**src/rtl/dout_uart_tx_pkg.sv**
```systemverilog
// Shared types and constants for the dout UART transmitter.
// Frame shape is fixed 8N1: one start bit, eight data bits, one stop bit.
package dout_uart_pkg;

    typedef enum logic [1:0] {
        IDLE,
        START,
        DATA,
        STOP
    } state_t;

    localparam int BITS_PER_BYTE = 8;
    localparam int FRAME_BITS    = 10;

endpackage

```
**src/rtl/dout_uart_tx_sync_fifo.sv**
```systemverilog
// Small synchronous FIFO with first-word-fall-through read data.
// A push into a full FIFO is accepted only when a pop happens in the same cycle.
module sync_fifo #(
    parameter int DATA_W     = 16,
    parameter int FIFO_DEPTH = 4
) (
    input  logic                          clk,
    input  logic                          sys_rst_n,
    input  logic                          push,
    input  logic                          pop,
    input  logic [DATA_W-1:0]             wdata,
    output logic [DATA_W-1:0]             rdata,
    output logic                          full,
    output logic                          empty,
    output logic [$clog2(FIFO_DEPTH):0]   level
);

    localparam int PTR_W = $clog2(FIFO_DEPTH);

    logic [DATA_W-1:0] r_mem [FIFO_DEPTH];
    logic [PTR_W-1:0]  r_wr_ptr;
    logic [PTR_W-1:0]  r_rd_ptr;
    logic [PTR_W:0]    r_level;

    logic w_do_pop;
    logic w_do_push;

    assign full      = (r_level == (PTR_W+1)'(FIFO_DEPTH));
    assign empty     = (r_level == '0);
    assign level     = r_level;
    assign rdata     = r_mem[r_rd_ptr];
    assign w_do_pop  = pop && !empty;
    assign w_do_push = push && (!full || w_do_pop);

    // Pointers wrap naturally because the depth is a power of two.
    always_ff @(posedge clk or negedge sys_rst_n) begin
        if (!sys_rst_n) begin
            r_wr_ptr <= '0;
            r_rd_ptr <= '0;
            r_level  <= '0;
        end else begin
            if (w_do_push) begin
                r_wr_ptr <= r_wr_ptr + PTR_W'(1);
            end
            if (w_do_pop) begin
                r_rd_ptr <= r_rd_ptr + PTR_W'(1);
            end
            case ({w_do_push, w_do_pop})
                2'b10:   r_level <= r_level + (PTR_W+1)'(1);
                2'b01:   r_level <= r_level - (PTR_W+1)'(1);
                default: r_level <= r_level;
            endcase
        end
    end

    always_ff @(posedge clk) begin
        if (w_do_push) begin
            r_mem[r_wr_ptr] <= wdata;
        end
    end

endmodule

```
**src/rtl/dout_uart_tx.sv**
```systemverilog
// Watches the core dout bus, queues every change and streams each word out
// on an 8N1 UART line as two bytes, high byte first.
module dout_uart_tx
    import dout_uart_pkg::*;
#(
    parameter int DATA_W       = 16,
    parameter int CLKS_PER_BIT = 16,
    parameter int FIFO_DEPTH   = 4
) (
    input  logic                        clk,
    input  logic                        sys_rst_n,
    input  logic [DATA_W-1:0]           dout_in,
    input  logic                        cap_en,
    input  logic                        ovf_clr,
    output logic                        tx,
    output logic                        busy,
    output logic                        overflow,
    output logic [$clog2(FIFO_DEPTH):0] fifo_level
);

    localparam int                BAUD_W    = $clog2(CLKS_PER_BIT);
    localparam logic [BAUD_W-1:0] BAUD_LAST = BAUD_W'(CLKS_PER_BIT - 1);
    localparam int                BIT_W     = $clog2(BITS_PER_BYTE);
    localparam logic [BIT_W-1:0]  BIT_LAST  = BIT_W'(BITS_PER_BYTE - 1);

    logic [DATA_W-1:0]        r_last_dout;
    logic                     r_overflow;
    state_t                   r_state;
    logic [BAUD_W-1:0]        r_baud;
    logic [BIT_W-1:0]         r_bit_cnt;
    logic [BITS_PER_BYTE-1:0] r_shift;
    logic [DATA_W-1:0]        r_hold;
    logic                     r_byte_sel;
    logic                     r_tx;

    logic                     w_push;
    logic                     w_pop;
    logic                     w_baud_done;
    logic                     w_fifo_full;
    logic                     w_fifo_empty;
    logic [DATA_W-1:0]        w_fifo_rdata;

    assign w_push      = cap_en && (dout_in != r_last_dout);
    assign w_baud_done = (r_baud == BAUD_LAST);
    assign w_pop       = !w_fifo_empty &&
                         ((r_state == IDLE) ||
                          ((r_state == STOP) && w_baud_done && r_byte_sel));

    assign tx       = r_tx;
    assign overflow = r_overflow;
    assign busy     = (r_state != IDLE) || !w_fifo_empty;

    sync_fifo #(
        .DATA_W     (DATA_W),
        .FIFO_DEPTH (FIFO_DEPTH)
    ) u_fifo (
        .clk       (clk),
        .sys_rst_n (sys_rst_n),
        .push      (w_push),
        .pop       (w_pop),
        .wdata     (dout_in),
        .rdata     (w_fifo_rdata),
        .full      (w_fifo_full),
        .empty     (w_fifo_empty),
        .level     (fifo_level)
    );

    // The last-seen value follows every detected change, even one the FIFO drops.
    always_ff @(posedge clk or negedge sys_rst_n) begin
        if (!sys_rst_n) begin
            r_last_dout <= '0;
            r_overflow  <= 1'b0;
        end else begin
            if (w_push) begin
                r_last_dout <= dout_in;
            end
            if (w_push && w_fifo_full && !w_pop) begin
                r_overflow <= 1'b1;
            end else if (ovf_clr) begin
                r_overflow <= 1'b0;
            end
        end
    end

    always_ff @(posedge clk or negedge sys_rst_n) begin
        if (!sys_rst_n) begin
            r_state    <= IDLE;
            r_baud     <= '0;
            r_bit_cnt  <= '0;
            r_shift    <= '0;
            r_hold     <= '0;
            r_byte_sel <= 1'b0;
            r_tx       <= 1'b1;
        end else begin
            case (r_state)
                IDLE: begin
                    r_tx   <= 1'b1;
                    r_baud <= '0;
                    if (!w_fifo_empty) begin
                        r_hold     <= w_fifo_rdata;
                        r_shift    <= w_fifo_rdata[DATA_W-1 -: BITS_PER_BYTE];
                        r_byte_sel <= 1'b0;
                        r_tx       <= 1'b0;
                        r_state    <= START;
                    end
                end
                START: begin
                    if (w_baud_done) begin
                        r_baud    <= '0;
                        r_bit_cnt <= '0;
                        r_tx      <= r_shift[0];
                        r_state   <= DATA;
                    end else begin
                        r_baud <= r_baud + BAUD_W'(1);
                    end
                end
                DATA: begin
                    if (w_baud_done) begin
                        r_baud <= '0;
                        if (r_bit_cnt == BIT_LAST) begin
                            r_tx    <= 1'b1;
                            r_state <= STOP;
                        end else begin
                            r_shift   <= {1'b0, r_shift[BITS_PER_BYTE-1:1]};
                            r_bit_cnt <= r_bit_cnt + BIT_W'(1);
                            r_tx      <= r_shift[1];
                        end
                    end else begin
                        r_baud <= r_baud + BAUD_W'(1);
                    end
                end
                STOP: begin
                    if (w_baud_done) begin
                        r_baud <= '0;
                        if (!r_byte_sel) begin
                            r_shift    <= r_hold[BITS_PER_BYTE-1:0];
                            r_byte_sel <= 1'b1;
                            r_tx       <= 1'b0;
                            r_state    <= START;
                        end else if (!w_fifo_empty) begin
                            // Back-to-back words go straight into the next start bit.
                            r_hold     <= w_fifo_rdata;
                            r_shift    <= w_fifo_rdata[DATA_W-1 -: BITS_PER_BYTE];
                            r_byte_sel <= 1'b0;
                            r_tx       <= 1'b0;
                            r_state    <= START;
                        end else begin
                            r_state <= IDLE;
                        end
                    end else begin
                        r_baud <= r_baud + BAUD_W'(1);
                    end
                end
                default: begin
                    r_state <= IDLE;
                    r_tx    <= 1'b1;
                end
            endcase
        end
    end

endmodule

```
**config.mk**
```make
export PLATFORM = asap7
export DESIGN_NAME = dout_uart_tx
export DESIGN_NICKNAME = d
export VERILOG_FILES = /design/src/rtl/dout_uart_tx_pkg.sv /design/src/rtl/dout_uart_tx_sync_fifo.sv /design/src/rtl/dout_uart_tx.sv
export SDC_FILE = /design/constraint.sdc
export NUM_CORES = 1
export LEC_CHECK = 0
export ABC_AREA = 1
export BUFFER_PORTS_ARGS = -buffer_cell BUFx3_ASAP7_75t_R
export CORE_UTILIZATION = 62
export CORNER = TC
export CTS_CLUSTER_DIAMETER = 25
export DETAILED_ROUTE_END_ITERATION = 8
export HOLD_SLACK_MARGIN = 2.0
export PLACE_DENSITY = 0.86
export REMOVE_ABC_BUFFERS = 1
export SLEW_MARGIN = 20
export SYNTH_ARGS = -nofsm -noshare
export SYNTH_HDL_FRONTEND = slang
export SYNTH_SLANG_ARGS = --single-unit
```
**constraint.sdc**
```tcl
# times in ps, capacitances in fF
create_clock -name clk -period 600 [get_ports clk]
set_input_delay 30 -clock clk [delete_from_list [all_inputs] [get_ports clk]]
set_output_delay 30 -clock clk [all_outputs]
set_load 1 [all_outputs]
```
## Word level (Yosys, flattened, before mapping)

Memory sizes are Yosys's and may differ from the RTL's.
Cells that the tools add are included.

| operators by class | value |
|---|---|
| add/subtract/negate cells | 6 |
| $mul | 0 |
| div/mod/pow operators | 0 |
| $lt $le $gt $ge | 0 |
| eq/ne operators | 17 |
| shift operators | 0 |
| mux-type cells | 40 |
| bitwise gates (word level) | 0 |
| reduce and logical (&&, ||, !) cells | 29 |

Operator list:

| kind | number |
|---|---|
| 2-to-1 mux 16 bit | 3 |
| 2-to-1 mux 8 bit | 5 |
| case mux 16 bit (2 select lines) | 1 |
| case mux 8 bit (3 select lines) | 1 |
| inequality test 16 bit | 1 |
| 2-to-1 mux 1 bit | 15 |
| inequality test 2 bit, second input constant | 7 |
| case mux 3 bit (2 select lines) | 2 |
| AND reduction 4 bit | 3 |
| 2-to-1 mux 2 bit | 5 |
| nonzero test 2 bit | 5 |
| 2-to-1 mux 3 bit | 3 |
| logical AND 1 bit | 8 |
| case mux 2 bit (4 select lines) | 1 |
| case mux 4 bit (2 select lines) | 1 |
| adder 3 x 1 -> 3 bit, second input constant | 2 |
| == test 2 bit, second input constant | 3 |
| == test 3 bit, second input constant | 2 |
| AND reduction 3 bit | 2 |
| AND reduction 5 bit | 1 |
| adder 2 x 1 -> 2 bit, second input constant | 2 |
| adder 4 x 1 -> 4 bit, second input constant | 1 |
| == test 2 x 1 -> 1 bit, second input constant | 2 |
| == test 4 bit, second input constant | 1 |
| 11 further kinds | 15 |

| storage, ports and cells | value |
|---|---|
| register bits after elaboration | 59 |
| bits in latches | 0 |
| memory bits (writable) | 64 |
| bits in read-only memories | 0 |
| bits of input ports | 20 |
| output and inout bits | 6 |
| memories | 1 |

Memories:

| memory | depth | bits a word | read ports | clocked after memory_dff | wr ports | RTL line | text |
|---|---|---|---|---|---|---|---|
| u_fifo.r_mem | 4 | 16 | 1 | 0 | 1 | dout_uart_tx_sync_fifo.sv:20 | `logic [DATA_W-1:0] r_mem [FIFO_DEPTH];` |

## Longest topological paths before layout

Gate-level depths: netlist of run 1.

| depth | value |
|---|---|
| depth in word-level cells | 10 |
| depth in mapped cells | 11 |

## Hierarchy

A second synthesis of run 1 with hierarchy kept.

| unflattened totals | value |
|---|---|
| cells, all modules | 676 |
| area, all modules | 94.187 um^2 |

Modules (own cells, without submodules):

| module | instances | cells each | area an instance (um^2) | seq. area each (um^2) |
|---|---|---|---|---|
| dout_uart_tx | 1 | 331 | 47.093 | 16.680 |
| sync_fifo | 1 | 345 | 47.093 | 21.316 |

## Worst setup path before layout of run 1

No wires, ideal clock.

| path | value |
|---|---|
| kind | register to register |
| from | register r_baud[0] |
| to | memory u_fifo.r_mem[2][3] |
| setup time | 20.9 ps |
| arrival time | 290.7 ps |
| required time | 579.1 ps |
| slack | 288.4 ps |
| cell stages (with the launch flop) | 11 |
| path buffers | 1 |
| cell sequence | DFFASRHQNx1 NOR2x1 AND3x1 NOR2x1 NOR2x1 NOR2x1 NOR2x2 AND2x4 BUFx6f AOI21x1 AOI21x1 |

| between the ends | value |
|---|---|
| word-level cells in the longest chain between the ends | 10 |

RTL lines:

| element | RTL line | text |
|---|---|---|
| start: declaration | dout_uart_tx.sv:29 | `logic [BAUD_W-1:0] r_baud;` |
| start signal: assignment | dout_uart_tx.sv:114 | `r_baud <= r_baud + BAUD_W'(1);` |
| start signal: assignment | dout_uart_tx.sv:129 | `r_baud <= r_baud + BAUD_W'(1);` |
| start signal: assignment | dout_uart_tx.sv:151 | `r_baud <= r_baud + BAUD_W'(1);` |
| == test 4 bit | dout_uart_tx.sv:44 | `assign w_baud_done = (r_baud == BAUD_LAST);` |
| logical AND 1 bit (2 in a row) | dout_uart_tx.sv:47 | `((r_state == STOP) && w_baud_done && r_byte_sel));` |
| logical OR 1 bit | dout_uart_tx.sv:46 | `((r_state == IDLE) \|\|` |
| logical AND 1 bit | dout_uart_tx.sv:45 | `assign w_pop = !w_fifo_empty &&` |
| logical AND 1 bit | dout_uart_tx_sync_fifo.sv:32 | `assign w_do_pop = pop && !empty;` |
| logical OR 1 bit | dout_uart_tx_sync_fifo.sv:33 | `assign w_do_push = push && (!full \|\| w_do_pop);` |
| logical AND 1 bit | dout_uart_tx_sync_fifo.sv:33 |  |
| 2-to-1 mux 1 bit | dout_uart_tx_sync_fifo.sv:57 | `if (w_do_push) begin` |
| 2-to-1 mux 1 bit (implied by the code) | dout_uart_tx_sync_fifo.sv:58 | `r_mem[r_wr_ptr] <= wdata;` |
| end: declaration | dout_uart_tx_sync_fifo.sv:20 |  |

No other way between the ends.

## Worst setup path in the final report of run 1

| path | value |
|---|---|
| from | register r_state[1] |
| to | register u_fifo.r_level[0] (netlist: u_fifo.level[0]) |

| between the ends | value |
|---|---|
| word-level cells in the longest chain between the ends | 10 |

RTL lines:

| element | RTL line | text |
|---|---|---|
| start: declaration | dout_uart_tx.sv:28 | `state_t r_state;` |
| start signal: assignment | dout_uart_tx.sv:87 | `r_state <= IDLE;` |
| start signal: assignment | dout_uart_tx.sv:104 | `r_state <= START;` |
| start signal: assignment | dout_uart_tx.sv:112 | `r_state <= DATA;` |
| == test 2 bit | dout_uart_tx.sv:47 |  |
| logical AND 1 bit (2 in a row) | dout_uart_tx.sv:47 |  |
| logical OR 1 bit * | dout_uart_tx.sv:46 |  |
| logical AND 1 bit * | dout_uart_tx.sv:45 |  |
| logical AND 1 bit * | dout_uart_tx_sync_fifo.sv:32 |  |
| logical OR 1 bit | dout_uart_tx_sync_fifo.sv:33 |  |
| logical AND 1 bit | dout_uart_tx_sync_fifo.sv:33 |  |
| == test 2 x 1 -> 1 bit or == test 2 bit (tied branches) | dout_uart_tx_sync_fifo.sv:48 | `case ({w_do_push, w_do_pop})` |
| case mux 3 bit (2 select lines) or nonzero test 2 bit (tied branches) | - |  |
| end signal: assignment | dout_uart_tx_sync_fifo.sv:49 | `2'b10: r_level <= r_level + (PTR_W+1)'(1);` |
| end signal: assignment | dout_uart_tx_sync_fifo.sv:50 | `2'b01: r_level <= r_level - (PTR_W+1)'(1);` |
| end signal: assignment | dout_uart_tx_sync_fifo.sv:51 | `default: r_level <= r_level;` |
| end: declaration | dout_uart_tx_sync_fifo.sv:23 | `logic [PTR_W:0] r_level;` |

Every way passes the cells marked *; elsewhere a longest branch is shown, timed or not.
A chain may end at the register's enable or synchronous reset.

==> run_results.csv, run 1 <==
group,metric,value,unit
pwr,seq_power_share,0.411,
pwr,power_density,9210,nW/um2
layout,fillers,644,
pwr,p_leak,80.9,nW
yosys,synth_xor_area_frac,0.0657,
clock_network,clk_latency,83,ps
layout,syn_to_final_growth,12.6,%
sta,rsz0062_at_grt,"no",
route,drt_iter0_markers,138,
worst_setup_path,crit_slowest_cell,"INVx1",
route,route.vias.total,5916,
sta,worst_pin_slew,229,ps
sta,period_needed,450,ps
yosys,synth_compound_area_frac,0.223,
layout,nets,786,
worst_setup_path,cp-end-kind,"flop",
sta,finalCritPeriodShare,0.750,
pwr,peakVddDrop,2850,uV
clock_network,clk_path_buf_depth,2,
worst_setup_path,r2r_setup_slack,150,ps
min_path,hold_depth,6,
layout,final_common_cell,"AO21x1",
worst_setup_path,setup.worst_path.end,"u_fifo.level[0]",
route,m4_length,159,um
global_routing,grt_max_degree,52,
yosys,ys.warnings.count,1,
floorplanning,die_w,14.1,um
yosys,synth-simple-area-share,0.220,
yosys,postSynthAreaPerCell,0.136,um2
placement,post-dp-hpwl,1040,um
global_routing,grt_pass1_wl,2700,um
global_routing,track_usage,0.107,
worst_setup_path,r2r_cells,8,
clock_network,clk_pin_slew,13,ps
placement,post-place-ws,157,ps
layout,multi_input_area,46.3,um2
yosys,yosys.area.top_type,"DFFASRHQNx1",
yosys,yosys-top-cells-area,"DFFASRHQNx1, DFFHQNx1, AO21x1",
pwr,switching_power,0.301,mW
yosys,ys_ff_latch,115,
global_routing,grt-ovfl-total,0,
floorplanning,start_util,0.636,
placement,dpl-instance-area,94.0,um2
yosys,yosysSeqAreaShare,0.417,
yosys,netlist_instances,669,
sta,relSlewSlack,0.286,
route,antenna_left,0,
sta,setup_slack,150,ps
min_path,min_path_type,"in2reg",
clock_network,cts_buffers,17,
layout,final_util,0.716,
placement,gp_congestion,0.550,
yosys,syn-cell-area,91.0,um2
layout,fin_area,102,um2
floorplanning,core.rowCount,44,
worst_setup_path,cpPeakStageDelay,89,ps
floorplanning,die_h,14.1,um
pwr,power,0.943,mW
clock_network,hold_buffers,45,
sta,drv_slew,0,
sta,clock_skew,4.86,ps
clock_network,cts_tree,"built",
pwr,p_int,0.643,mW
route,via_per_inst,6.82,
worst_setup_path,startpoint_type,"flop",
route,drt-wirelength-per-cell,1.89,um
sta,finalHoldViolCount,0,
yosys,synth-adder-area-share,0,
layout,final_cell_mix,"AO21x1, NAND2x1, NOR2x1",
yosys,synth_comb_area_leader,"compound AO/OA/AOI/OAI gates",
worst_setup_path,cp_common_cell,"NOR2x1",
sta,finalSetupViolCount,0,
worst_setup_path,critPathRequiredTime,666,ps
clock_network,cts_resized,0,
pwr,combPwrFrac,0.322,
clock_network,h-tree-depth,4,
sta,fin_tns_setup,0,ps
route,wl_m3,875,um
sta,clock.fmax,2220,MHz
worst_setup_path,path_max_fanout,15,
worst_setup_path,r2r_end,"u_fifo.level[0]",
layout,drive_gt1_frac,0.240,
clock_network,post-cts-setup-buffer-count,0,
worst_setup_path,worstPathArrival,516,ps
worst_setup_path,r2r_start,"r_state[1]",
pwr,clockPowerShare,0.267,
floorplanning,dieArea,199,um2
clock_network,cts-root-buf,"BUFx4",
yosys,synthDistinctLibCells,31,
floorplanning,core,143,um2
placement,io_buffers,25,
worst_setup_path,crit_start,"r_state[1]",
layout,ff_latch_area,38.0,um2
route,drc_errors,0,
route,drt-m2-wl,571,um
route,dr.pass1.iters,4,
worst_setup_path,path_class,"reg2reg",
clock_network,cts_sinks,115,
yosys,yosysTopAreaCellShare,0.212,
flow_run,max_cap_violations,0,
global_routing,grt_pass1_vias,5690,
route,routed_wirelength,1640,um
outcome,status,"completed",
worst_setup_path,path_cells,"NOR2x1 > INVx1 > NOR2x1 > NOR2x1 > INVx1 > NAND3x1 > NAND2x1 > XOR2x2",
floorplanning,io_pins,26,
pwr,swShare,0.319,
layout,antennaDiodeCount,0,
-- registers in the layout, summed over array words and instances, names as in the netlist --
| register | count |
|---|---|
| r_hold | 8 |
| r_bit_cnt | 3 |
| u_fifo.r_wr_ptr | 2 |
| r_last_dout | 16 |
| r_byte_sel | 1 |
| overflow | 1 |
| u_fifo.r_rd_ptr | 2 |
| u_fifo.level | 3 |
| r_shift | 8 |
| u_fifo.r_mem | 64 |
| r_state | 2 |
| r_baud | 4 |
| tx | 1 |
-- power groups by stage --
stage                     Combinational, mW  Clock (mW)  Sequential [mW]
after global routing                  0.318       0.260            0.392
after CTS                             0.303       0.253            0.388
after detailed placement              0.296           0            0.393
after global placement                0.290           0            0.391
final                                 0.304       0.252            0.388
after floorplan                       0.243           0            0.398
-- worst min-delay path by stage --
stage	from	to
after detailed placement	ovf_clr	overflow
after floorplan	sys_rst_n	tx
final	cap_en	u_fifo.level[2]
after global placement	r_hold[3]	r_hold[3]
after CTS	dout_in[8]	u_fifo.r_mem[3][8]
after global routing	cap_en	u_fifo.level[2]
-- layout make-up --
| cell class | instances | area share |
|---|---|---|
| multi-input cells | 455 | 0.452 |
| flip-flops and latches | 115 | 0.371 |
| clock buffers | 31 | 0.0488 |
| well taps | 88 | 0.0250 |
| clock inverters | 1 | 0.000711 |
| inverters | 48 | 0.0208 |
| repair buffers | 78 | 0.0600 |
| tie cells | 51 | 0.0218 |
-- kinds of logic after synthesis --
kind of cell / Yosys count
xor gates and xnor gates: 36
buffers and inverters: 98
AOI/OAI and AO/OA: 213
other: 1
DFF: 115
and+or+nand+nor: 206
-- synth_stat cells (all sizes together) --
cell type and n:
AND2 14, AND3 11, AO21 142, AO22 1, AO32 6, AOI21 11, AOI22 1, BUF 50
DFFASRHQN 51, DFFHQN 64, INV 48, NAND2 84, NAND3 22, NOR2 70, OA21 34, OA211 2
OAI21 14, OAI22 2, OR3 5, TIEHI 1, XNOR2 15, XOR2 21
-- metal layers --
metal | track usage | up-vias | part of all wire
M1 | - | 2307 | -
M6 | 0 | 0 | 0
M7 | 0 | - | 0
M4 | 0.0295 | 31 | 0.097
M2 | 0.228 | 3231 | 0.35
M5 | 0.0287 | 0 | 0.020
M3 | 0.234 | 347 | 0.53
-- metrics by stage --
step	hold WS, ps	instances
CTS	2.53	866
detailed placement	57.7	789
finish	11.3	867
floorplan	3.33	669
global route	9.35	867
global placement	57.0	789
-- worst max-delay path, delay by kind of cell, from the launching register on --
family / cells / cell delay, ps
and+or+nand+nor: 5 / 192
DFF: 1 / 89
buffers and inverters: 2 / 109
xor gates and xnor gates: 1 / 40
Power figures use the tool's default switching activity.
==> inputs of run 2 (changes only) <==
--- a/config.mk
+++ b/config.mk
@@ -7,12 +7,12 @@
 export LEC_CHECK = 0
 export ABC_AREA = 1
 export BUFFER_PORTS_ARGS = -buffer_cell BUFx3_ASAP7_75t_R
-export CORE_UTILIZATION = 62
+export CORE_UTILIZATION = 56
 export CORNER = TC
 export CTS_CLUSTER_DIAMETER = 25
 export DETAILED_ROUTE_END_ITERATION = 8
 export HOLD_SLACK_MARGIN = 2.0
-export PLACE_DENSITY = 0.86
+export PLACE_DENSITY = 0.82
 export REMOVE_ABC_BUFFERS = 1
 export SLEW_MARGIN = 20
 export SYNTH_ARGS = -nofsm -noshare
==> constraint.sdc (replaced) <==
# times in ps, capacitances in fF
create_clock -name clk -period 390 [get_ports clk]
set_input_delay 19.5 -clock clk [delete_from_list [all_inputs] [get_ports clk]]
set_output_delay 19.5 -clock clk [all_outputs]
set_load 1 [all_outputs]
==> run_results.csv, run 2 (synthesis gave the netlist of run 1 again) <==
group,metric,value,unit
clock_network,clk_path_buf_depth,2,
route,via_per_inst,6.72,
pwr,swShare,0.319,
global_routing,grt_max_degree,51,
floorplanning,dieArea,218,um2
floorplanning,core,158,um2
sta,clock.fmax,2770,MHz
pwr,p_int,0.992,mW
route,antenna_left,0,
global_routing,grt_pass1_vias,5717,
pwr,clockPowerShare,0.259,
layout,final_util,0.661,
worst_setup_path,path_max_fanout,19,
route,drt-wirelength-per-cell,1.87,um
sta,finalHoldViolCount,0,
pwr,power,1.46,mW
sta,clock_skew,4.99,ps
placement,post-dp-hpwl,1140,um
layout,drive_gt1_frac,0.253,
layout,nets,800,
sta,worst_pin_slew,175,ps
layout,syn_to_final_growth,14.5,%
pwr,p_leak,83.7,nW
clock_network,hold_buffers,42,
pwr,peakVddDrop,3510,uV
layout,fin_area,104,um2
clock_network,post-cts-setup-buffer-count,0,
worst_setup_path,worstPathArrival,429,ps
worst_setup_path,startpoint_type,"flop",
min_path,min_path_type,"in2async",
sta,finalSetupViolCount,0,
outcome,status,"completed",
placement,io_buffers,25,
clock_network,h-tree-depth,4,
pwr,switching_power,0.464,mW
pwr,seq_power_share,0.409,
sta,finalCritPeriodShare,0.926,
clock_network,clk_pin_slew,13,ps
clock_network,cts_sinks,115,
worst_setup_path,critPathRequiredTime,458,ps
sta,drv_slew,0,
clock_network,cts_resized,0,
floorplanning,start_util,0.577,
pwr,power_density,14000,nW/um2
clock_network,cts_tree,"built",
layout,antennaDiodeCount,0,
layout,largest_register_ffs,64,
route,drt_iter0_markers,106,
worst_setup_path,path_class,"reg2reg",
clock_network,cts-root-buf,"BUFx4",
sta,period_needed,361,ps
route,route.vias.total,5950,
sta,rsz0062_at_grt,"no",
global_routing,grt_pass1_wl,2720,um
layout,top_regs,"u_fifo.r_mem: 64 flops, r_last_dout: 16 flops",
route,routed_wirelength,1650,um
sta,relSlewSlack,0.453,
clock_network,clk_latency,83,ps
layout,final_cell_mix,"AO21x1, NAND2x1, NOR2x1",
global_routing,grt-ovfl-total,0,
flow_run,max_cap_violations,0,
floorplanning,die_w,14.7,um
route,drc_errors,0,
layout,fillers,763,
pwr,combPwrFrac,0.332,
placement,dpl-instance-area,95.4,um2
placement,gp_congestion,0.566,
floorplanning,core.rowCount,46,
layout,final_common_cell,"AO21x1",
global_routing,track_usage,0.0990,
clock_network,cts_buffers,17,
floorplanning,io_pins,26,
route,dr.pass1.iters,4,
layout,regMostFlops,"u_fifo.r_mem",
worst_setup_path,cp-end-kind,"flop",
floorplanning,die_h,14.7,um
[run 2: final timing paths]
| kind | startpoint | to | slack (ps) | cells past startpoint |
|---|---|---|---|---|
| max | r_state[1] | u_fifo.r_mem[2][5] | 29 | 11 |
| min | sys_rst_n | tx | 6 | 6 |
| max reg2reg | r_state[1] | u_fifo.r_mem[2][5] | 29 | 11 |
| min reg2reg | r_hold[3] | r_hold[3] | 57 | 1 |
| max in group asynchronous | sys_rst_n | u_fifo.r_wr_ptr[1] | 271 | 8 |
| min in group clk | dout_in[10] | r_last_dout[10] | 6 | 4 |
[run 2: power groups by stage]
stage / clock network [mW] / registers (mW) / logic, mW
floorplan: 0 / 0.613 / 0.374
global placement: 0 / 0.602 / 0.461
detailed placement: 0 / 0.604 / 0.472
CTS: 0.380 / 0.596 / 0.481
global route: 0.392 / 0.602 / 0.506
finish: 0.377 / 0.596 / 0.484
[run 2: cell type report]
cell class | count | area, um2 | area share
well taps | 92 | 2.68 | 0.0257
inverters | 48 | 2.13 | 0.0204
flip-flops and latches | 115 | 38.0 | 0.365
tie cells | 51 | 2.23 | 0.0214
repair buffers | 92 | 7.90 | 0.0758
multi-input cells | 455 | 46.3 | 0.444
clock inverters | 2 | 0.146 | 0.00140
clock buffers | 30 | 4.81 | 0.0462
[run 2: worst max-delay path: stages (launching register included)]
cell and delay (ps):
DFFASRHQNx1 80, BUFx3 34, NOR2x1 16, INVx1 14
NOR2x1 14, NOR2x1 18, NOR2x1 19, NOR2x2 26
AND2x4 44, BUFx6f 34, AO21x1 29, NAND2x1 13
[run 2: routing by layer]
| metal | track usage | routed length [um] |
|---|---|---|
| M7 | 0 | 0 |
| M6 | 0 | 0 |
| M5 | 0.0290 | 43 |
| M4 | 0.0269 | 140 |
| M3 | 0.217 | 892 |
| M2 | 0.207 | 576 |
[run 2: metrics by stage]
step	hold slack [ps]	setup TNS (ps)	cells	worst slack, ps
6_report	5.51	0	885	29.0
5_1_grt	2.13	0	885	18.5
4_1_cts	2.73	0	879	32.6
3_5_place_dp	46.4	0	805	29.9
3_3_place_gp	46.0	0	805	39.1
2_1_floorplan	-7.17	-1594	669	-51.5
==> inputs of run 3 (changes only) <==
--- a/config.mk
+++ b/config.mk
@@ -5,12 +5,11 @@
 export SDC_FILE = /design/constraint.sdc
 export NUM_CORES = 1
 export LEC_CHECK = 0
-export ABC_AREA = 1
-export BUFFER_PORTS_ARGS = -buffer_cell BUFx3_ASAP7_75t_R
-export CORE_UTILIZATION = 56
+export CORE_UTILIZATION = 57
 export CORNER = TC
 export CTS_CLUSTER_DIAMETER = 25
 export DETAILED_ROUTE_END_ITERATION = 8
+export DONT_BUFFER_PORTS = 1
 export HOLD_SLACK_MARGIN = 2.0
 export PLACE_DENSITY = 0.82
 export REMOVE_ABC_BUFFERS = 1
==> run_results.csv, run 3 <==
group,metric,value,unit
yosys,synth_common_cells,"NAND2x1, OA21x2, INVx1",
route,drt-m2-wl,594,um
clock_network,cts_resized,0,
pwr,power_density,14900,nW/um2
worst_setup_path,startpoint_type,"flop",
pwr,p_leak,79.3,nW
placement,io_buffers,0,
yosys,synth_xor_area_frac,0.0463,
worst_setup_path,path_class,"reg2reg",
sta,setup_slack,19.8,ps
route,via_per_inst,7.15,
yosys,yosys-top-cells-area,"DFFASRHQNx1, DFFHQNx1, NAND2x1",
clock_network,cts-root-buf,"BUFx4",
yosys,synth_compound_area_frac,0.236,
global_routing,grt_pass1_wl,2760,um
clock_network,clk_path_buf_depth,2,
placement,dp.cells,714,
clock_network,cts_tree,"built",
yosys,syn-cell-area,84.1,um2
route,drt_iter0_markers,164,
yosys,netlist_instances,599,
yosys,yosys.area.top_type,"DFFASRHQNx1",
pwr,power,1.49,mW
route,m4_length,189,um
sta,clock_skew,8.31,ps
sta,period_needed,370,ps
worst_setup_path,critPathRequiredTime,465,ps
layout,nets,764,
worst_setup_path,cp-end-kind,"flop",
sta,finalCritPeriodShare,0.949,
flow_run,max_cap_violations,0,
route,routed_wirelength,1720,um
floorplanning,die_h,14.1,um
yosys,postSynthAreaPerCell,0.140,um2
layout,regMostFlops,"u_fifo.r_mem",
sta,finalSetupViolCount,0,
placement,gp_congestion,0.551,
min_path,min_path_type,"in2reg",
placement,post-dp-hpwl,998,um
worst_setup_path,path_max_fanout,19,
layout,syn_to_final_growth,18.9,%
clock_network,h-tree-depth,4,
yosys,ys_ff_latch,115,
pwr,peakVddDrop,4350,uV
layout,top_regs,"u_fifo.r_mem: 64 flops, r_last_dout: 16 flops",
sta,worst_pin_slew,236,ps
outcome,status,"completed",
route,drc_errors,0,
layout,final_cell_mix,"BUFx2, NAND2x1, OA21x2",
layout,antennaDiodeCount,0,
yosys,ys.warnings.count,1,
layout,final_common_cell,"BUFx2",
sta,clock.fmax,2700,MHz
route,wl_m3,889,um
yosys,synth-simple-area-share,0.195,
layout,largest_register_ffs,64,
clock_network,clk_latency,86,ps
route,drt-wirelength-per-cell,2.04,um
global_routing,grt-ovfl-total,0,
layout,final_util,0.696,
clock_network,cts_buffers,17,
floorplanning,dieArea,200,um2
clock_network,cts_sinks,115,
route,route.vias.total,6044,
worst_setup_path,worstPathArrival,445,ps
route,dr.pass1.iters,4,
sta,relSlewSlack,0.261,
yosys,synth_comb_area_leader,"compound AO/OA/AOI/OAI gates",
yosys,yosysTopAreaCellShare,0.230,
yosys,synth.most_common_cell,"NAND2x1",
floorplanning,io_pins,26,
yosys,ys_async_sr_fraction,0.443,
global_routing,grt_max_degree,51,
clock_network,clk_pin_slew,14,ps
placement,post-place-ws,35.2,ps
floorplanning,core,144,um2
global_routing,track_usage,0.111,
layout,drive_gt1_frac,0.410,
floorplanning,core.rowCount,44,
global_routing,grt_pass1_vias,5559,
yosys,synth-adder-area-share,0,
sta,finalHoldViolCount,0,
sta,rsz0062_at_grt,"no",
floorplanning,start_util,0.585,
yosys,ys_dominant_reg_cell,"DFFHQNx1",
route,antenna_left,0,
yosys,yosysSeqAreaShare,0.452,
floorplanning,die_w,14.1,um
yosys,synthDistinctLibCells,38,
sta,fin_tns_setup,0,ps
layout,final_cells,845,
sta,drv_slew,0,
[run 3: cell count changes in the layout (fill, tap and decap cells not counted), sizes merged, moves of 6 or more]
cell,previous run,this run
AND2,14,8
AND3,11,21
AO21,142,31
AOI21,11,3
BUF,122,136
INV,50,75
NAND3,22,0
NOR2,70,13
OA21,34,73
OA211,2,36
OA222,0,6
OAI21,14,6
OR3,5,33
XNOR2,15,6
[run 3: path summary, 6_finish.rpt]
path,start,end,slack (ps),cells past startpoint
min in group asynchronous,sys_rst_n,r_last_dout[4],13,3
worst min-delay path,ovf_clr,overflow,8,6
worst min register to register,r_shift[6],r_shift[6],57,1
worst max-delay path,r_state[1],u_fifo.r_mem[1][12],20,7
max in group asynchronous,sys_rst_n,tx,273,3
worst max register to register,r_state[1],u_fifo.r_mem[1][12],20,7
[run 3: critical path, cell delays in order, from the launching register on]
cell and delay (ps):
DFFASRHQNx1 87, OR5x1 58, OA21x2 40, AO21x1 30, AOI211x1 20, BUFx3 42, NAND2x2 39, AO21x2 35
[run 3: timing repair]
item                                   CTS  global route
hold buffers                            97             2
endpoints found under the hold margin  135             5
setup buffers                            0             0
[run 3: kinds of logic after synthesis]
group                     after synthesis
xor gates and xnor gates               24
other                                   1
buffers and inverters                 103
and+or+nand+nor                       180
AOI/OAI and AO/OA                     176
DFF                                   115
[run 3: per-stage QoR]
step | cell area (um2) | hold WS [ps]
after floorplan | 83.4 | -7.17
after global placement | 87.1 | 0.102
after detailed placement | 87.1 | 0.373
after CTS | 99.8 | 2.48
after global routing | 100 | 7.38
final | 100 | 7.95
[run 3: per-layer routing]
layer,part of all wire,GRT usage,vias to the layer above
M2,0.34,0.238,3265
M3,0.52,0.236,446
M5,0.028,0.0305,0
M1,-,-,2273
M7,0,0,-
M4,0.11,0.0371,60
M6,0,0,0
[run 3: area by class of cell]
class | count | area, um2
clock inverters | 7 | 0.671
well taps | 88 | 2.57
flip-flops and latches | 115 | 38.0
repair buffers | 111 | 8.38
clock buffers | 25 | 4.94
fillers | 652 | 43.7
multi-input cells | 380 | 40.2
inverters | 68 | 2.97
tie cells | 51 | 2.23
[run 3: report_power, final]
part	internal, mW	switching [mW]
combinational	0.261	0.211
clock	0.269	0.159
sequential	0.518	0.0760
